--- src/rtl/fetch_pkg.sv ---
// ----------------------------------------------------------------------------
// fetch_pkg
// Shared definitions for the instruction fetch stage.
//   PC_STEP          byte distance between consecutive sequential fetches
//   DEF_XLEN/ILEN    widths of the default 32-bit configuration
//   fetch_entry_t    {pc, instr} pair as held in the prefetch buffer
//                    (default-width form; fetch_unit builds a local
//                    equivalent sized by its own parameters)
//   is_word_aligned  true when the two low address bits are zero
// No ports (package).
// ----------------------------------------------------------------------------
package fetch_pkg;

    localparam int unsigned PC_STEP  = 4;
    localparam int unsigned DEF_XLEN = 32;
    localparam int unsigned DEF_ILEN = 32;

    typedef struct packed {
        logic [DEF_XLEN-1:0] pc;
        logic [DEF_ILEN-1:0] instr;
    } fetch_entry_t;

    function automatic logic is_word_aligned(input logic [1:0] low_bits);
        return (low_bits == 2'b00);
    endfunction

endpackage

--- src/rtl/fetch_unit_if.sv ---
// ----------------------------------------------------------------------------
// fetch_unit_if
// Bundles the instruction-memory port, the redirect input and the decode
// handshake of the fetch stage.
//   imem_req/imem_addr    request to a synchronous memory (1-cycle latency)
//   imem_rdata            word for the request issued in the previous cycle
//   redirect_valid/_pc    single-cycle change of the fetch PC
//   instr_valid/ready     decode handshake, instr/instr_pc carry the head
// Modports:
//   master  - the fetch unit
//   slave   - memory, branch resolution and decode as seen from outside
// ----------------------------------------------------------------------------
interface fetch_unit_if #(
    parameter int XLEN = 32,
    parameter int ILEN = 32
);

    logic            imem_req;
    logic [XLEN-1:0] imem_addr;
    logic [ILEN-1:0] imem_rdata;
    logic            redirect_valid;
    logic [XLEN-1:0] redirect_pc;
    logic            instr_valid;
    logic            instr_ready;
    logic [ILEN-1:0] instr;
    logic [XLEN-1:0] instr_pc;

    modport master (
        output imem_req, imem_addr, instr_valid, instr, instr_pc,
        input  imem_rdata, redirect_valid, redirect_pc, instr_ready
    );

    modport slave (
        input  imem_req, imem_addr, instr_valid, instr, instr_pc,
        output imem_rdata, redirect_valid, redirect_pc, instr_ready
    );

endinterface

--- src/rtl/fetch_fifo.sv ---
// ----------------------------------------------------------------------------
// fetch_fifo
// Synchronous prefetch FIFO with flush. The head entry comes straight from
// the storage registers, so head_valid/head_data never depend on pop.
// Ports:
//   clk, reset        clock, synchronous active-high reset
//   flush             empties the FIFO (wins over push/pop)
//   push, push_data   write one entry at the tail
//   pop               remove the head entry (ignored when empty)
//   head_valid        FIFO not empty
//   head_data         head entry, all zeros when empty
//   count             number of stored entries
// ----------------------------------------------------------------------------
module fetch_fifo #(
    parameter  int DEPTH = 4,
    parameter  int WIDTH = 64,
    localparam int AW    = $clog2(DEPTH),
    localparam int CW    = AW + 1
) (
    input  logic             clk,
    input  logic             reset,
    input  logic             flush,
    input  logic             push,
    input  logic [WIDTH-1:0] push_data,
    input  logic             pop,
    output logic             head_valid,
    output logic [WIDTH-1:0] head_data,
    output logic [CW-1:0]    count
);

    logic [WIDTH-1:0] storage [DEPTH];
    logic [AW-1:0]    wr_ptr;
    logic [AW-1:0]    rd_ptr;
    logic             do_pop;

    assign head_valid = (count != '0);
    assign head_data  = head_valid ? storage[rd_ptr] : '0;
    assign do_pop     = pop & head_valid;

    // Pointers wrap naturally because DEPTH is a power of two.
    always_ff @(posedge clk) begin
        if (reset || flush) begin
            wr_ptr <= '0;
            rd_ptr <= '0;
            count  <= '0;
        end else begin
            if (push) begin
                wr_ptr <= wr_ptr + 1'b1;
            end
            if (do_pop) begin
                rd_ptr <= rd_ptr + 1'b1;
            end
            case ({push, do_pop})
                2'b10:   count <= count + 1'b1;
                2'b01:   count <= count - 1'b1;
                default: count <= count;
            endcase
        end
    end

    // Data storage needs no reset; validity is tracked by count.
    always_ff @(posedge clk) begin
        if (push) begin
            storage[wr_ptr] <= push_data;
        end
    end

endmodule

--- src/rtl/fetch_unit.sv ---
// ----------------------------------------------------------------------------
// fetch_unit
// Instruction fetch stage: owns the fetch PC, issues requests to a
// one-cycle-latency instruction memory, buffers returned words with their PC
// in a prefetch FIFO and presents them to decode over valid/ready. A redirect
// flushes everything in flight and restarts fetch at the new PC.
// Parameters: XLEN (PC width), ILEN (instruction width),
//             FIFO_DEPTH (power of two, >= 2), RESET_ADDR (word aligned).
// Ports:
//   clk, reset         clock, synchronous active-high reset
//   bus (master)       memory port, redirect input, decode handshake
//   fetch_misaligned   (FETCH_MISALIGN_CHECK_EN only) one-cycle pulse after
//                      a redirect to a non-word-aligned target
// Build option: FETCH_MISALIGN_CHECK_EN - misaligned redirect targets are
// rejected (fetch continues from the old PC) instead of being truncated.
// ----------------------------------------------------------------------------
module fetch_unit
    import fetch_pkg::*;
#(
    parameter int              XLEN       = 32,
    parameter int              ILEN       = 32,
    parameter int              FIFO_DEPTH = 4,
    parameter logic [XLEN-1:0] RESET_ADDR = '0
) (
    input  logic       clk,
    input  logic       reset,
    fetch_unit_if.master bus
`ifdef FETCH_MISALIGN_CHECK_EN
    ,
    output logic       fetch_misaligned
`endif
);

    localparam int CW = $clog2(FIFO_DEPTH) + 1;

    typedef struct packed {
        logic [XLEN-1:0] pc;
        logic [ILEN-1:0] instr;
    } entry_t;

    logic [XLEN-1:0] fetch_pc;
    logic [XLEN-1:0] inflight_pc;
    logic            inflight;
    logic            pop;
    logic            push;
    logic            issue;
    logic [CW:0]     occupancy;
    logic            redirect_ok;
    logic [XLEN-1:0] redirect_target;
    entry_t          push_entry;
    entry_t          head_entry;
    logic            head_valid;
    logic [CW-1:0]   count;

    // Credit check: a request may only go out if its data is guaranteed a
    // FIFO slot, counting stored entries plus the outstanding request, minus
    // the entry decode is taking this cycle. This lets a pop free a credit
    // for a request in the same cycle.
    always_comb begin
        pop       = head_valid & bus.instr_ready;
        push      = inflight & ~bus.redirect_valid & ~reset;
        occupancy = (CW+1)'(count) + (CW+1)'(inflight) - (CW+1)'(pop);
        issue     = ~reset & ~bus.redirect_valid
                  & (occupancy < (CW+1)'(FIFO_DEPTH));
    end

    // Redirect target selection: with the check enabled a misaligned target
    // is refused; otherwise the low bits are simply dropped.
`ifdef FETCH_MISALIGN_CHECK_EN
    assign redirect_ok     = is_word_aligned(bus.redirect_pc[1:0]);
    assign redirect_target = bus.redirect_pc;
`else
    assign redirect_ok     = 1'b1;
    assign redirect_target = {bus.redirect_pc[XLEN-1:2], 2'b00};
`endif

    // PC and in-flight tracking. Redirect outranks issue; a redirect never
    // coincides with an issue because issue is blocked during it.
    always_ff @(posedge clk) begin
        if (reset) begin
            fetch_pc    <= RESET_ADDR;
            inflight    <= 1'b0;
            inflight_pc <= '0;
        end else if (bus.redirect_valid) begin
            if (redirect_ok) begin
                fetch_pc <= redirect_target;
            end
            inflight <= 1'b0;
        end else begin
            inflight <= issue;
            if (issue) begin
                inflight_pc <= fetch_pc;
                fetch_pc    <= fetch_pc + XLEN'(PC_STEP);
            end
        end
    end

`ifdef FETCH_MISALIGN_CHECK_EN
    // Flag the refused redirect for exactly one cycle.
    always_ff @(posedge clk) begin
        if (reset) begin
            fetch_misaligned <= 1'b0;
        end else begin
            fetch_misaligned <= bus.redirect_valid & ~redirect_ok;
        end
    end
`endif

    assign push_entry = '{pc: inflight_pc, instr: bus.imem_rdata};

    fetch_fifo #(
        .DEPTH (FIFO_DEPTH),
        .WIDTH ($bits(entry_t))
    ) u_fifo (
        .clk        (clk),
        .reset      (reset),
        .flush      (bus.redirect_valid),
        .push       (push),
        .push_data  (push_entry),
        .pop        (pop),
        .head_valid (head_valid),
        .head_data  (head_entry),
        .count      (count)
    );

    assign bus.imem_req    = issue;
    assign bus.imem_addr   = fetch_pc;
    assign bus.instr_valid = head_valid;
    assign bus.instr       = head_entry.instr;
    assign bus.instr_pc    = head_entry.pc;

endmodule

--- src/flat_wrapper.sv ---
// flat-port wrapper written by rule: the top's interface ports become plain ports
module fetch_unit_flat import fetch_pkg::*;
#(
    parameter int              XLEN       = 32,
    parameter int              ILEN       = 32,
    parameter int              FIFO_DEPTH = 4,
    parameter logic [XLEN-1:0] RESET_ADDR = '0
)
  (clk, reset, bus_imem_req, bus_imem_addr, bus_instr_valid, bus_instr, bus_instr_pc, bus_imem_rdata, bus_redirect_valid, bus_redirect_pc, bus_instr_ready);
  fetch_unit_if #(.XLEN(XLEN), .ILEN(ILEN)) bus_i ();
  input  logic clk;
  input  logic reset;
  output wire logic [$bits(bus_i.imem_req)-1:0] bus_imem_req;
  output wire logic [$bits(bus_i.imem_addr)-1:0] bus_imem_addr;
  output wire logic [$bits(bus_i.instr_valid)-1:0] bus_instr_valid;
  output wire logic [$bits(bus_i.instr)-1:0] bus_instr;
  output wire logic [$bits(bus_i.instr_pc)-1:0] bus_instr_pc;
  input wire logic [$bits(bus_i.imem_rdata)-1:0] bus_imem_rdata;
  input wire logic [$bits(bus_i.redirect_valid)-1:0] bus_redirect_valid;
  input wire logic [$bits(bus_i.redirect_pc)-1:0] bus_redirect_pc;
  input wire logic [$bits(bus_i.instr_ready)-1:0] bus_instr_ready;
  assign bus_imem_req = bus_i.imem_req;
  assign bus_imem_addr = bus_i.imem_addr;
  assign bus_instr_valid = bus_i.instr_valid;
  assign bus_instr = bus_i.instr;
  assign bus_instr_pc = bus_i.instr_pc;
  assign bus_i.imem_rdata = bus_imem_rdata;
  assign bus_i.redirect_valid = bus_redirect_valid;
  assign bus_i.redirect_pc = bus_redirect_pc;
  assign bus_i.instr_ready = bus_instr_ready;
  fetch_unit #(.XLEN(XLEN), .ILEN(ILEN), .FIFO_DEPTH(FIFO_DEPTH), .RESET_ADDR(RESET_ADDR)) u_core (.clk(clk), .reset(reset), .bus(bus_i));
endmodule
--- config.mk ---
export PLATFORM = asap7
export DESIGN_NAME = fetch_unit_flat
export DESIGN_NICKNAME = d
export VERILOG_FILES = /design/src/rtl/fetch_pkg.sv /design/src/rtl/fetch_unit_if.sv /design/src/rtl/fetch_fifo.sv /design/src/rtl/fetch_unit.sv /design/src/flat_wrapper.sv
export SDC_FILE = /design/constraint.sdc
export NUM_CORES = 1
export LEC_CHECK = 0
export ABC_CLOCK_PERIOD_IN_PS = 585
export BUFFER_PORTS_ARGS = -buffer_cell BUFx2_ASAP7_75t_R
export CAP_MARGIN = 20
export CORE_MARGIN = 1
export CORE_UTILIZATION = 55
export CORNER = WC
export DETAILED_ROUTE_END_ITERATION = 8
export GPL_TIMING_DRIVEN = 0
export PLACE_DENSITY = 0.82
export RECOVER_POWER = 50
export SLEW_MARGIN = 20
export SYNTH_ARGS = -nofsm -noshare
export SYNTH_HDL_FRONTEND = slang
export SYNTH_SLANG_ARGS = --single-unit
export TNS_END_PERCENT = 20
--- constraint.sdc ---
# times in ps, capacitances in fF
create_clock -name clk -period 585 [get_ports clk]
set_input_delay 146.25 -clock clk [delete_from_list [all_inputs] [get_ports clk]]
set_output_delay 146.25 -clock clk [all_outputs]
set_load 1 [all_outputs]
==> flow_results.org, run 1 <==
** Floorplanning
- Boundary Pins :: 166
- Die outline width :: 22.0 um
- The total area inside the core boundary comes to 394 sq um.
- The initialized floorplan defines 73 standard-cell rows.
- The initial utilization of the core area, before any placement, comes to 0.560.
- The floorplan step defined a die boundary enclosing 485 sq um.
- From bottom edge to top edge, the die measures 22.0 um.

** STA
- Number of slew-limit violations in the final report :: 0
- On the final layout, the worst clock skew is 9.79 ps.
- At the pin with the least slew margin, the transition time is 126 ps.
- The number of failing hold endpoints at the final stage came to 0.
- Slew Limit Headroom :: 0.606
- Final hold slack :: 34.0 ps
- Final number of setup-violating endpoints :: 63
- Post-route clock period utilization :: 1.07
- For the finished layout, the period the worst path requires is 623 ps.
- Static timing analysis puts the maximum clock frequency at 1.60 GHz.
- Setup repair after global routing missed its margin :: true
- Worst Slack Setup Final :: -38.2 ps

** Min path
- In this run the worst hold path is classified as primary input to flop.
- The startpoint identified for the worst hold timing path is bus_redirect_pc[8].
- Worst hold path stage count :: 3
- End point of the worst hold path :: u_core.bus.imem_addr[8]

** Critical path
- The worst register-to-register path begins at u_core.inflight.
- The worst setup path is captured at an output pin.
- Req. time, crit path :: 439 ps
- The number of cells on the worst reg-to-reg path is 9.
- Largest fanout on the critical path :: 10
- Critical path launch point type :: flop
- The endpoint identified for the worst register-to-register timing path is u_core.u_fifo.storage[1][8].
- Data arrives at the worst endpoint at 477 ps.
- Category of the critical setup timing path :: flop to output pin
- FF-to-FF setup slack :: 24 ps

** Logic synthesis
- Syn Area/Cell :: 0.125 sq um
- For this run, the number of Yosys warnings is 1.
- Flop and latch count out of synthesis :: 318
- Top_reg_cell synth :: DFFHQNx1_ASAP7_75t_R
- Share of flip-flops with an asynchronous set or reset after synthesis :: 0
- Count of cell types in the netlist :: 37
- Post-Syn Area :: 220 sq um
- Of the synthesized area, sequential elements account for 0.421.
- Number of instances in the synthesized netlist :: 1766

** Placed design
- Detailed placement ended at an HPWL of 3.62 mm.
- Final Wtd Congestion :: 0.577
- Input/output buffers :: 157

** Global route
- Global route overflow :: 0
- Global routing usage summed across all routing layers :: 0.125
- Largest net degree at the start of global routing :: 19
- First-pass GRT wire length :: 7.82 mm
- The number of global-route vias before repair is 14900.

** Pwr
- Summed over all cells, the static leakage comes to 3460 nW.
- Power spread over the standard cell area amounts to 4810 nW/um^2.
- The worst-case IR drop observed on VDD is 1.84 mV.
- Total power draw :: 1.21 mW

** Layout
- The library cell used most frequently in the layout, excluding fill and tap cells, is DFFHQNx1_ASAP7_75t_R.
- N_diodes :: 0
- Most used cells in the layout excluding fill and tap cells :: DFFHQNx1_ASAP7_75t_R, BUFx2_ASAP7_75t_R, NAND2x1_ASAP7_75t_R, INVx1_ASAP7_75t_R, OA21x2_ASAP7_75t_R
- For this run, the post-layout net count is 2049.
- At the end of the flow the core is filled with cells to 0.638.
- Relative area change from synthesis to final layout :: 14.1%
- In the final layout, the share of cells above drive strength 1 is 0.413.

** Detailed routing
- In the routed layout, each cell is associated on average with a via count of 7.64.
- After detailed routing, the total wire length is 5.12 mm.
- Across all layers, the routed design uses 16400 vias.
- The detailed router finished its first iteration with 413 violations.
- DRT antenna net count :: 0
- Final routed DRC violation total :: 0
- For this run, the detailed router's first-pass iteration total came to 4.
- Routed length per placed instance :: 2.38 um

** CTS
- After clock tree synthesis, the clock-pin slew on the worst setup and hold paths is 23 ps.
- TritonCTS created 39 clock buffers.
- Clock latency on the worst-skew pair, taken at its later pin, is 144 ps.
- CTS Buffer Depth :: 3
- H-Tree Depth :: 2
- Clock root buffer :: BUFx4_ASAP7_75t_R
- TritonCTS clock tree :: built
- The tree built by TritonCTS fans out to 318 sinks.

** Outcome
- The run finished, with violations left.
- The checks that failed: setup timing.

** Flow run
- Across the run, the number of max-cap violations was 0.
[worst max-delay path, stage by stage (launching register included)]
cell and delay (ps):
DFFHQNx1_ASAP7_75t_R 80, BUFx6f_ASAP7_75t_R 40, BUFx6f_ASAP7_75t_R 41, BUFx4f_ASAP7_75t_R 43
OA211x2_ASAP7_75t_R 52, OA21x2_ASAP7_75t_R 40, BUFx2_ASAP7_75t_R 31
[kinds of logic after synthesis]
group | share of synthesized area
AOI/OAI and AO/OA | 0.261
and+or+nand+nor | 0.215
buffers and inverters | 0.0993
DFF | 0.421
xor gates and xnor gates | 0.00364
other | 0.000199
[metrics by stage]
stage	std cells	instance area (sq um)	setup WS, ps	setup TNS [ps]
after global placement	2072	236	-51.7	-51.7
final	2151	251	-38.2	-2054
after global routing	2151	251	-55.7	-3272
after CTS	2149	251	-40.9	-2317
after detailed placement	2072	236	-53.7	-53.7
after floorplan	1769	220	38.6	0
[metal layers]
metal  track usage  wire (um)
M2           0.287       1830
M6               0          0
M3           0.262       2520
M7               0          0
M4          0.0366        639
M5          0.0214        128
[repair_timing]
action                     4_1_cts  5_1_grt
gates cloned                     3        0
hold buffers                     0        0
pin swaps                        7        9
setup endpoints to repair       64       64
setup buffers                   13        2
resized for setup              130       16
[cell type report]
class	instances	area, sq um
tap	146	4.26
buffer	174	16.8
clock buffer	65	9.78
sequential	318	92.7
timing repair buffer	174	13.5
fill	1996	142
inverter	187	8.28
timing repair inverter	1	0.0583
multi-input combinational	1082	106
tie	4	0.175
[synthesized netlist by cell type, drive strengths merged (4+ instances only)]
master,instances,area share
DFFHQN,318,0.42
NAND2,243,0.097
INV,187,0.037
BUF,178,0.062
OA21,175,0.081
OA211,153,0.081
AO21,141,0.056
NOR2,95,0.038
AND2,61,0.024
AND3,56,0.022
OR3,42,0.017
AOI21,31,0.016
AO32,20,0.011
OR4,16,0.0075
AO22,12,0.0071
OR2,10,0.0040
AOI211,5,0.0040
OR5,5,0.0026
OAI21,4,0.0021
[where the power goes]
group	total, mW	internal, mW	switching, mW
registers	0.602	0.567	0.0340
clock network	0.420	0.242	0.178
logic	0.186	0.114	0.0703
[sequential cells by signal (all words and copies together), names as in the netlist, named ones only]
signal,flops
u_core.bus.imem_addr,30
u_core.inflight,1
u_core.u_fifo.storage,248
u_core.u_fifo.rd_ptr,2
u_core.u_fifo.wr_ptr,2
u_core.inflight_pc,30
u_core.u_fifo.count,3
[how the worst max path moves through the flow]
| stage | slack, ps | start | to | cells after the start |
|---|---|---|---|---|
| global route | -56 | flop | bus_instr[4] | 6 |
| floorplan | 39 | reset | bus_imem_req | 7 |
| CTS | -41 | flop | bus_instr_pc[6] | 6 |
| finish | -38 | flop | bus_instr[4] | 6 |
| detailed placement | -54 | reset | bus_imem_req | 8 |
| global placement | -52 | reset | bus_imem_req | 8 |
No activity file was read; power rests on OpenSTA's default activity.
==> run 2, diff against run 1 <==
Settings changed: CORE_ASPECT_RATIO set to 0.6.
==> flow_results.org, run 2 (synthesized netlist as in run 1, its figures left out) <==
** Floorplanning
- The number of top-level pins is 166 (unchanged).
- The die extent in y is 17.5 um (was 22.0 um).
- Count of standard-cell rows :: 57 (was 73)
- Starting Density :: 0.555 (was 0.560)
- The area enclosed by the die boundary was 487 sq um (was 485 sq um).
- Core region area :: 397 sq um (was 394 sq um)
- Die outline width :: 27.8 um (was 22.0 um)

** STA
- The worst slew margin relative to its limit was 0.591 (was 0.606).
- Setup repair after global routing missed its margin :: true (unchanged)
- The number of slew-limit violations in the final report was 0 (unchanged).
- The post-route setup TNS was -1099 ps (was -2054 ps).
- The worst-case clock skew is 14.0 ps (was 9.79 ps).
- Final number of setup-violating endpoints :: 63 (unchanged)
- The slew of the pin with the lowest slew margin came to 131 ps (was 126 ps).
- The final critical-path setup slack came to -22.2 ps (was -38.2 ps).
- Highest attainable clock frequency :: 1.65 GHz (was 1.60 GHz)
- The clock period minus final worst setup slack is 607 ps (was 623 ps).
- The number of failing hold endpoints at the final stage is 0 (unchanged).
- Final hold slack :: 52.2 ps (was 34.0 ps)
- Post-route clock period utilization :: 1.04 (was 1.07)

** CTS
- TritonCTS clock tree :: built (unchanged)
- Total number of clock tree sinks :: 318 (unchanged)
- CTS Buffer Depth :: 3 (unchanged)
- Hold bufs inserted after CTS :: 0 (unchanged)
- The root buffer selected by CTS is BUFx8_ASAP7_75t_R (was BUFx4_ASAP7_75t_R).
- The clock edge transition at the registers on the reported setup and hold paths is 26 ps (was 23 ps).
- The number of levels in the clock H-tree is 1 (was 2).
- The number of buffers added by the clock tree synthesis step came to 17 (was 39).
- The worst-skew pair later-pin latency is 127 ps (was 144 ps).

** Critical path
- Category of the critical setup timing path :: flop to output pin (unchanged)
- Critical path launch point type :: flop (unchanged)
- The element type at the critical path end was an output pin (unchanged).
- The data arrival time at the worst-slack endpoint came to 461 ps (was 477 ps).
- The worst-path cell with the longest stage delay was DFFHQNx2_ASAP7_75t_R (was DFFHQNx1_ASAP7_75t_R).
- Cell family with the largest share of critical-path delay :: flip-flops (was buffers and inverters)
- Crit path largest cell delay :: 117 ps (was 80 ps)
- FF-to-FF setup slack :: 41 ps (was 24 ps)
- Buffers plus inverters on the worst setup path :: 3 (was 4)
- Worst flop-to-flop path endpoint :: u_core.u_fifo.storage[1][30] (was u_core.u_fifo.storage[1][8])
- Req. time, crit path :: 439 ps (about the same)
- Largest fanout on the critical path :: 10 (unchanged)
- Critical path, cell by cell: BUFx3, BUFx3, OA211x2, OA21x2, BUFx2 (was BUFx6f, BUFx6f, BUFx4f, OA211x2, OA21x2, BUFx2).
- The most prevalent standard cell on the critical path was BUFx3_ASAP7_75t_R (was BUFx6f_ASAP7_75t_R).
- The launching point of the worst reg2reg path is u_core.inflight (unchanged).
- Count of cells along the worst register-to-register path :: 9 (unchanged)

** Pwr
- The part of the total power dissipated in sequential elements is 0.521 (was 0.498).
- The power spent charging and discharging nets is 279 uW (was 282 uW).
- The switching fraction of total power is 0.242 (was 0.233).
- Power share of the clock group :: 0.316 (was 0.347)
- Internal power :: 873 uW (was 922 uW)
- The part of the power in combinational logic was 0.163 (was 0.154).
- The leakage power was 3440 nW (was 3460 nW).
- Power density normalized to cell area :: 4640 nW/um^2 (was 4810 nW/um^2)
- Peak supply drop :: 2.50 mV (was 1.84 mV)

** Outcome
- Failing checks: setup timing (unchanged).
- Status :: finished with violations (unchanged)

** Placed design
- The weighted congestion reported at the end of routability-driven placement came to 0.597 (was 0.577).
- The cell area reported after detailed placement came to 236 sq um (about the same).
- The quantity of I/O buffers inserted on ports came to 157 (unchanged).
- The estimated wirelength of the detail-placed design is 3.83 mm (was 3.62 mm).

** Layout
- The storage element area was 92.7 sq um (unchanged).
- Cell area after layout :: 249 sq um (was 251 sq um)
- The fraction of final layout cells with drive strength greater than 1 was 0.405 (was 0.413).
- Core utilization of the finished layout :: 0.627 (was 0.638)
- Most used cells in the layout excluding fill and tap cells: DFFHQNx1_ASAP7_75t_R, BUFx2_ASAP7_75t_R, NAND2x1_ASAP7_75t_R, INVx1_ASAP7_75t_R, OA21x2_ASAP7_75t_R (unchanged).
- The number of fillers in the final layout was 1989 (was 1996).
- Most frequent standard cell in the layout excluding fill and tap cells :: DFFHQNx1_ASAP7_75t_R (unchanged)
- N_diodes :: 0 (unchanged)
- Nets :: 2027 (was 2049)
- Register containing the most flip-flops in the final layout :: u_core.u_fifo.storage (unchanged)
- Flip-flop count of the largest register after layout :: 248 (unchanged)
- The synthesis-to-finish area growth came to 13.0% (was 14.1%).
- Footprint of the multi-input gates :: 106 sq um (about the same)

** Global route
- First-pass GRT wire length :: 7.98 mm (was 7.82 mm)
- Via count of the first global-routing pass :: 15100 (was 14900)
- Global routing usage summed across all routing layers :: 0.128 (was 0.125)
- The pin count of the biggest net entering global routing came to 27 (was 19).
- Global route overflow :: 0 (unchanged)

** Min path
- Worst hold path stage count :: 3 (unchanged)
- Type of the tightest min-delay check :: primary input to flop (unchanged)
- Hold path start :: bus_redirect_pc[8] (unchanged)
- The endpoint of the worst hold path is u_core.bus.imem_addr[8] (unchanged).

** Detailed routing
- Detailed Route Iter0 Violations :: 420 (was 413)
- The routed wirelength normalized by instance count came to 2.50 um (was 2.38 um).
- Final routed DRC violation total :: 0 (unchanged)
- DRT antenna net count :: 0 (unchanged)
- Count of vias placed by the detailed router :: 17000 (was 16400)
- The number of iterations in the first detailed-routing pass is 4 (unchanged).
- The wire length reported by the detailed router is 5.28 mm (was 5.12 mm).
- The average vias per placed instance was 8.06 (was 7.64).

** Flow run
- The reported max-cap violation count came to 0 (unchanged).
-- run 2: per-stage QoR --
| stage | std cells | setup WS (ps) | power [mW] |
|---|---|---|---|
| 6_report | 2113 | -22.2 | 1.16 |
| 3_5_place_dp | 2069 | -57.3 | 0.801 |
| 3_3_place_gp | 2069 | -54.7 | 0.798 |
| 4_1_cts | 2113 | -23.0 | 1.16 |
| 2_1_floorplan | 1769 | 38.6 | 0.765 |
| 5_1_grt | 2113 | -35.3 | 1.18 |
-- run 2: cell type report --
type / instances / share of cell area
Tie cell: 4 / 0.000703
Clock buffer: 25 / 0.0268
Multi-Input combinational cell: 1082 / 0.426
Tap cell: 143 / 0.0167
Inverter: 187 / 0.0332
Timing Repair Buffer: 172 / 0.0547
Clock inverter: 5 / 0.00187
Buffer: 177 / 0.0677
Sequential cell: 318 / 0.372
-- run 2: tightest hold or removal path, delay by kind of cell --
kind,cells,cell delay (ps)
buffers and inverters,1,24
AND/OR/NAND/NOR,1,16
AO/OA/AOI/OAI,1,14
-- run 2: worst max-delay path by stage --
stage / startpoint / to / cells past startpoint
after CTS: flop / bus_instr_pc[7] / 6
after global placement: reset / bus_imem_req / 8
after global routing: flop / bus_instr[20] / 7
after detailed placement: reset / bus_imem_req / 8
final: flop / bus_instr_pc[7] / 5
after floorplan: reset / bus_imem_req / 7
-- run 2: power by group through the flow --
stage / sequential (mW) / clock, mW / combinational, mW
floorplan: 0.614 / 0 / 0.151
global placement: 0.617 / 0 / 0.181
detailed placement: 0.618 / 0 / 0.183
CTS: 0.602 / 0.366 / 0.188
global route: 0.604 / 0.381 / 0.197
finish: 0.602 / 0.366 / 0.188
-- run 2: layer usage --
metal  up-vias  global-route usage  wire (um)
M1        6237                   -          -
M2        9066               0.335       1980
M3        1502               0.229       2270
M4         216              0.0353        832
M5           2              0.0284        205
M6           0                   0          1
M7           -                   0          0
-- run 2: timing repair --
| item | 4_1_cts | 5_1_grt |
|---|---|---|
| cloned | 3 | 0 |
| gates resized for setup | 128 | 19 |
| pin swaps | 3 | 2 |
| setup endpoints to repair | 64 | 63 |
| setup buffers | 12 | 0 |
==> run 3, diff against run 2 <==
Settings changed: ABC_CLOCK_PERIOD_IN_PS 585 to 685, CTS_CLUSTER_SIZE set to 10.
Clock period 585 ps to 685 ps, I/O delays scaled along.
==> flow_results.org, run 3 (synthesized netlist as in run 1, its figures left out) <==
** Critical path
- Crit path largest cell delay :: 75 ps (was 117 ps)
- The length in cells of the worst reg-to-reg path came to 9 (unchanged).
- Req. time, crit path :: 514 ps (was 439 ps)
- Critical path, cell by cell: BUFx2, BUFx3, BUFx4f, NAND2x1, OA211x2, OA21x2, BUFx2 (was BUFx3, BUFx3, OA211x2, OA21x2, BUFx2).
- Critical path launch point type :: flop (unchanged)
- Category of the critical setup timing path :: flop to output pin (unchanged)
- The highest net fanout along the worst path is 10 (unchanged).
- The most prevalent standard cell on the critical path is BUFx2_ASAP7_75t_R (was BUFx3_ASAP7_75t_R).
- Critical path endpoint category :: output pin (unchanged)
- The worst-path cell with the longest stage delay is DFFHQNx1_ASAP7_75t_R (was DFFHQNx2_ASAP7_75t_R).
- The data arrival time at the worst-slack endpoint came to 500 ps (was 461 ps).

** Detailed routing
- The number of DRC violations after detailed routing was 0 (unchanged).
- Routed via count divided by cell count :: 8.07 (was 8.06)
- The routed wirelength normalized by instance count was 2.49 um (was 2.50 um).
- Routed wl M4 :: 813 um (was 832 um)
- Detailed-route wire length :: 5.27 mm (was 5.28 mm)
- M2 WL :: 2.00 mm (was 1.98 mm)
- The DRC violation total after the first TritonRoute iteration was 446 (was 420).
- Count of vias placed by the detailed router :: 17100 (was 17000)
- The remaining number of nets flagged by the antenna check after routing was 0 (unchanged).
- First-pass iteration count of the detailed router :: 4 (unchanged)
- Detail Route M3 WL :: 2.23 mm (was 2.27 mm)

** STA
- Worst Slack Setup Final :: 13.3 ps (was -22.2 ps)
- Final hold slack :: 78.0 ps (was 52.2 ps)
- Setup repair after global routing missed its margin :: true (unchanged)
- Static timing analysis puts the maximum clock frequency at 1.49 GHz.
- Of the available clock period, the critical path in the final layout requires 0.981.
- Hold Fails Final Rpt :: 0 (unchanged)
- The number of endpoints failing setup at the final stage was 0 (was 63).
- The worst slew margin relative to its limit is 0.598 (was 0.591).
- Post-layout minimum cycle time :: 672 ps
- Worst-case clock skew :: 14.1 ps (was 14.0 ps)
- The slew of the pin with the lowest slew margin is 129 ps (was 131 ps).
- Number of slew-limit violations in the final report :: 0 (unchanged)

** Min path
- Type of the tightest min-delay check :: primary input to flop (unchanged)
- The hold path depth is 3 (unchanged).

** CTS
- The root buffer selected by CTS is BUFx8_ASAP7_75t_R (unchanged).
- The count of clock tree sinks came to 318 (unchanged).
- CTS Buffer Depth :: 3 (unchanged)
- The number of levels in the clock H-tree came to 2 (was 1).
- Hold bufs inserted after CTS :: 0 (unchanged)
- The clock edge transition at the registers on the reported setup and hold paths came to 16 ps (was 26 ps).
- TritonCTS clock tree :: built (unchanged)
- The worst-skew pair later-pin latency is 130 ps (was 127 ps).
- Number of buffers created by CTS :: 37 (was 17)

** Global route
- Largest net degree at the start of global routing :: 11 (was 27)
- The global-route track usage on M2 came to 0.331 (was 0.335).
- The global-route usage over all layers is 0.127 (was 0.128).
- The M4 track demand over resource in global routing is 0.0382 (was 0.0353).
- Via count of the first global-routing pass :: 15000 (was 15100)
- Layer with the highest usage :: M2 (unchanged)
- First-pass GRT wire length :: 7.92 mm (was 7.98 mm)
- Global route overflow :: 0 (unchanged)
- Routing usage on M3 :: 0.224 (was 0.229)

** Layout
- Relative area change from synthesis to final layout :: 13.0% (about the same)
- The number of flip-flops in the largest register is 248 (unchanged).
- Most frequent standard cell in the layout excluding fill and tap cells :: DFFHQNx1_ASAP7_75t_R (unchanged)
- The antenna cell count is 0 (unchanged).
- The fraction of final layout cells with drive strength greater than 1 came to 0.404 (was 0.405).
- Most used cells in the layout excluding fill and tap cells: DFFHQNx1_ASAP7_75t_R, BUFx2_ASAP7_75t_R, NAND2x1_ASAP7_75t_R, INVx1_ASAP7_75t_R, OA21x2_ASAP7_75t_R (unchanged).
- Nets :: 2038 (was 2027)
- The largest register by flop count is u_core.u_fifo.storage (unchanged).

** Floorplanning
- Boundary Pins :: 166 (unchanged)
- Starting Density :: 0.555 (unchanged)
- The number of rows created at floorplan is 57 (unchanged).
- Y dimension of the die :: 17.5 um (unchanged)
- The area enclosed by the die boundary was 487 sq um (unchanged).
- Die outline width :: 27.8 um (unchanged)
- The area of the core came to 397 sq um (unchanged).

** Placed design
- Input/output buffers :: 157 (unchanged)
- Post-Place Setup Slack :: -7.35 ps (was -57.3 ps)
- The weighted congestion reported at the end of routability-driven placement was 0.597 (unchanged).
- Dpl hpwl :: 3.83 mm (unchanged)

** Pwr
- The leakage power came to 3350 nW (was 3440 nW).
- The maximum vdd ir drop came to 2.12 mV (was 2.50 mV).
- The power density of the placed cells came to 4550 nW/um^2 (was 4640 nW/um^2).

** Flow run
- Max-cap viol count :: 0 (unchanged)

** Outcome
- Status: finished, final reports clean (was finished with violations).
## run 3: critical path: cells and delay by family, from the launching register on
kind / cells / cell delay, ps
AND/OR/NAND/NOR: 1 / 17
AO/OA/AOI/OAI: 2 / 97
flip-flops: 1 / 75
buffers and inverters: 4 / 182
## run 3: metrics by stage
stage	total power [mW]	instance area (sq um)	util	setup TNS, ps	cells
6_report	1.13	249	0.627	0	2115
5_1_grt	1.16	249	0.627	-11.0	2115
4_1_cts	1.13	248	0.625	-350	2111
3_5_place_dp	0.685	236	0.594	-7.35	2069
3_3_place_gp	0.682	236	0.594	-4.75	2069
2_1_floorplan	0.654	220	-	0	1769
## run 3: layout make-up
cell class                 count  area (sq um)
fill                        1987           148
multi-input combinational   1082           106
sequential                   318          92.7
buffer                       178          14.0
clock buffer                  40          11.9
timing repair buffer         162          11.8
inverter                     187          8.24
tap                          143          4.17
tie                            4         0.175
clock inverter                 1         0.146
## run 3: timing repair
item	in CTS	in global routing
gates resized for setup	7	26
endpoints found under the setup margin	63	63
pin swaps	1	1
setup buffers	1	4
gates cloned	0	0
## run 3: power breakdown
part           internal, mW  total [mW]  switching, mW
registers             0.488       0.518         0.0292
logic                0.0961       0.159         0.0603
clock network         0.286       0.457          0.171
## run 3: per-layer routing
layer / up-vias / part of all wire
M7: - / 0
M6: 0 / 0.00076
M5: 4 / 0.042
M4: 239 / 0.15
M3: 1483 / 0.42
M2: 9088 / 0.38
M1: 6250 / -
## run 3: path summary, 6_finish.rpt
| kind | from | end | slack, ps |
|---|---|---|---|
| setup reg to reg | u_core.bus.imem_addr[3] | u_core.bus.imem_addr[29] | 124 |
| setup / recovery | flop | bus_instr[1] | 13 |
| hold reg to reg | u_core.u_fifo.storage[1][61] | u_core.u_fifo.storage[1][61] | 81 |
| hold / removal | bus_redirect_pc[8] | u_core.bus.imem_addr[8] | 78 |
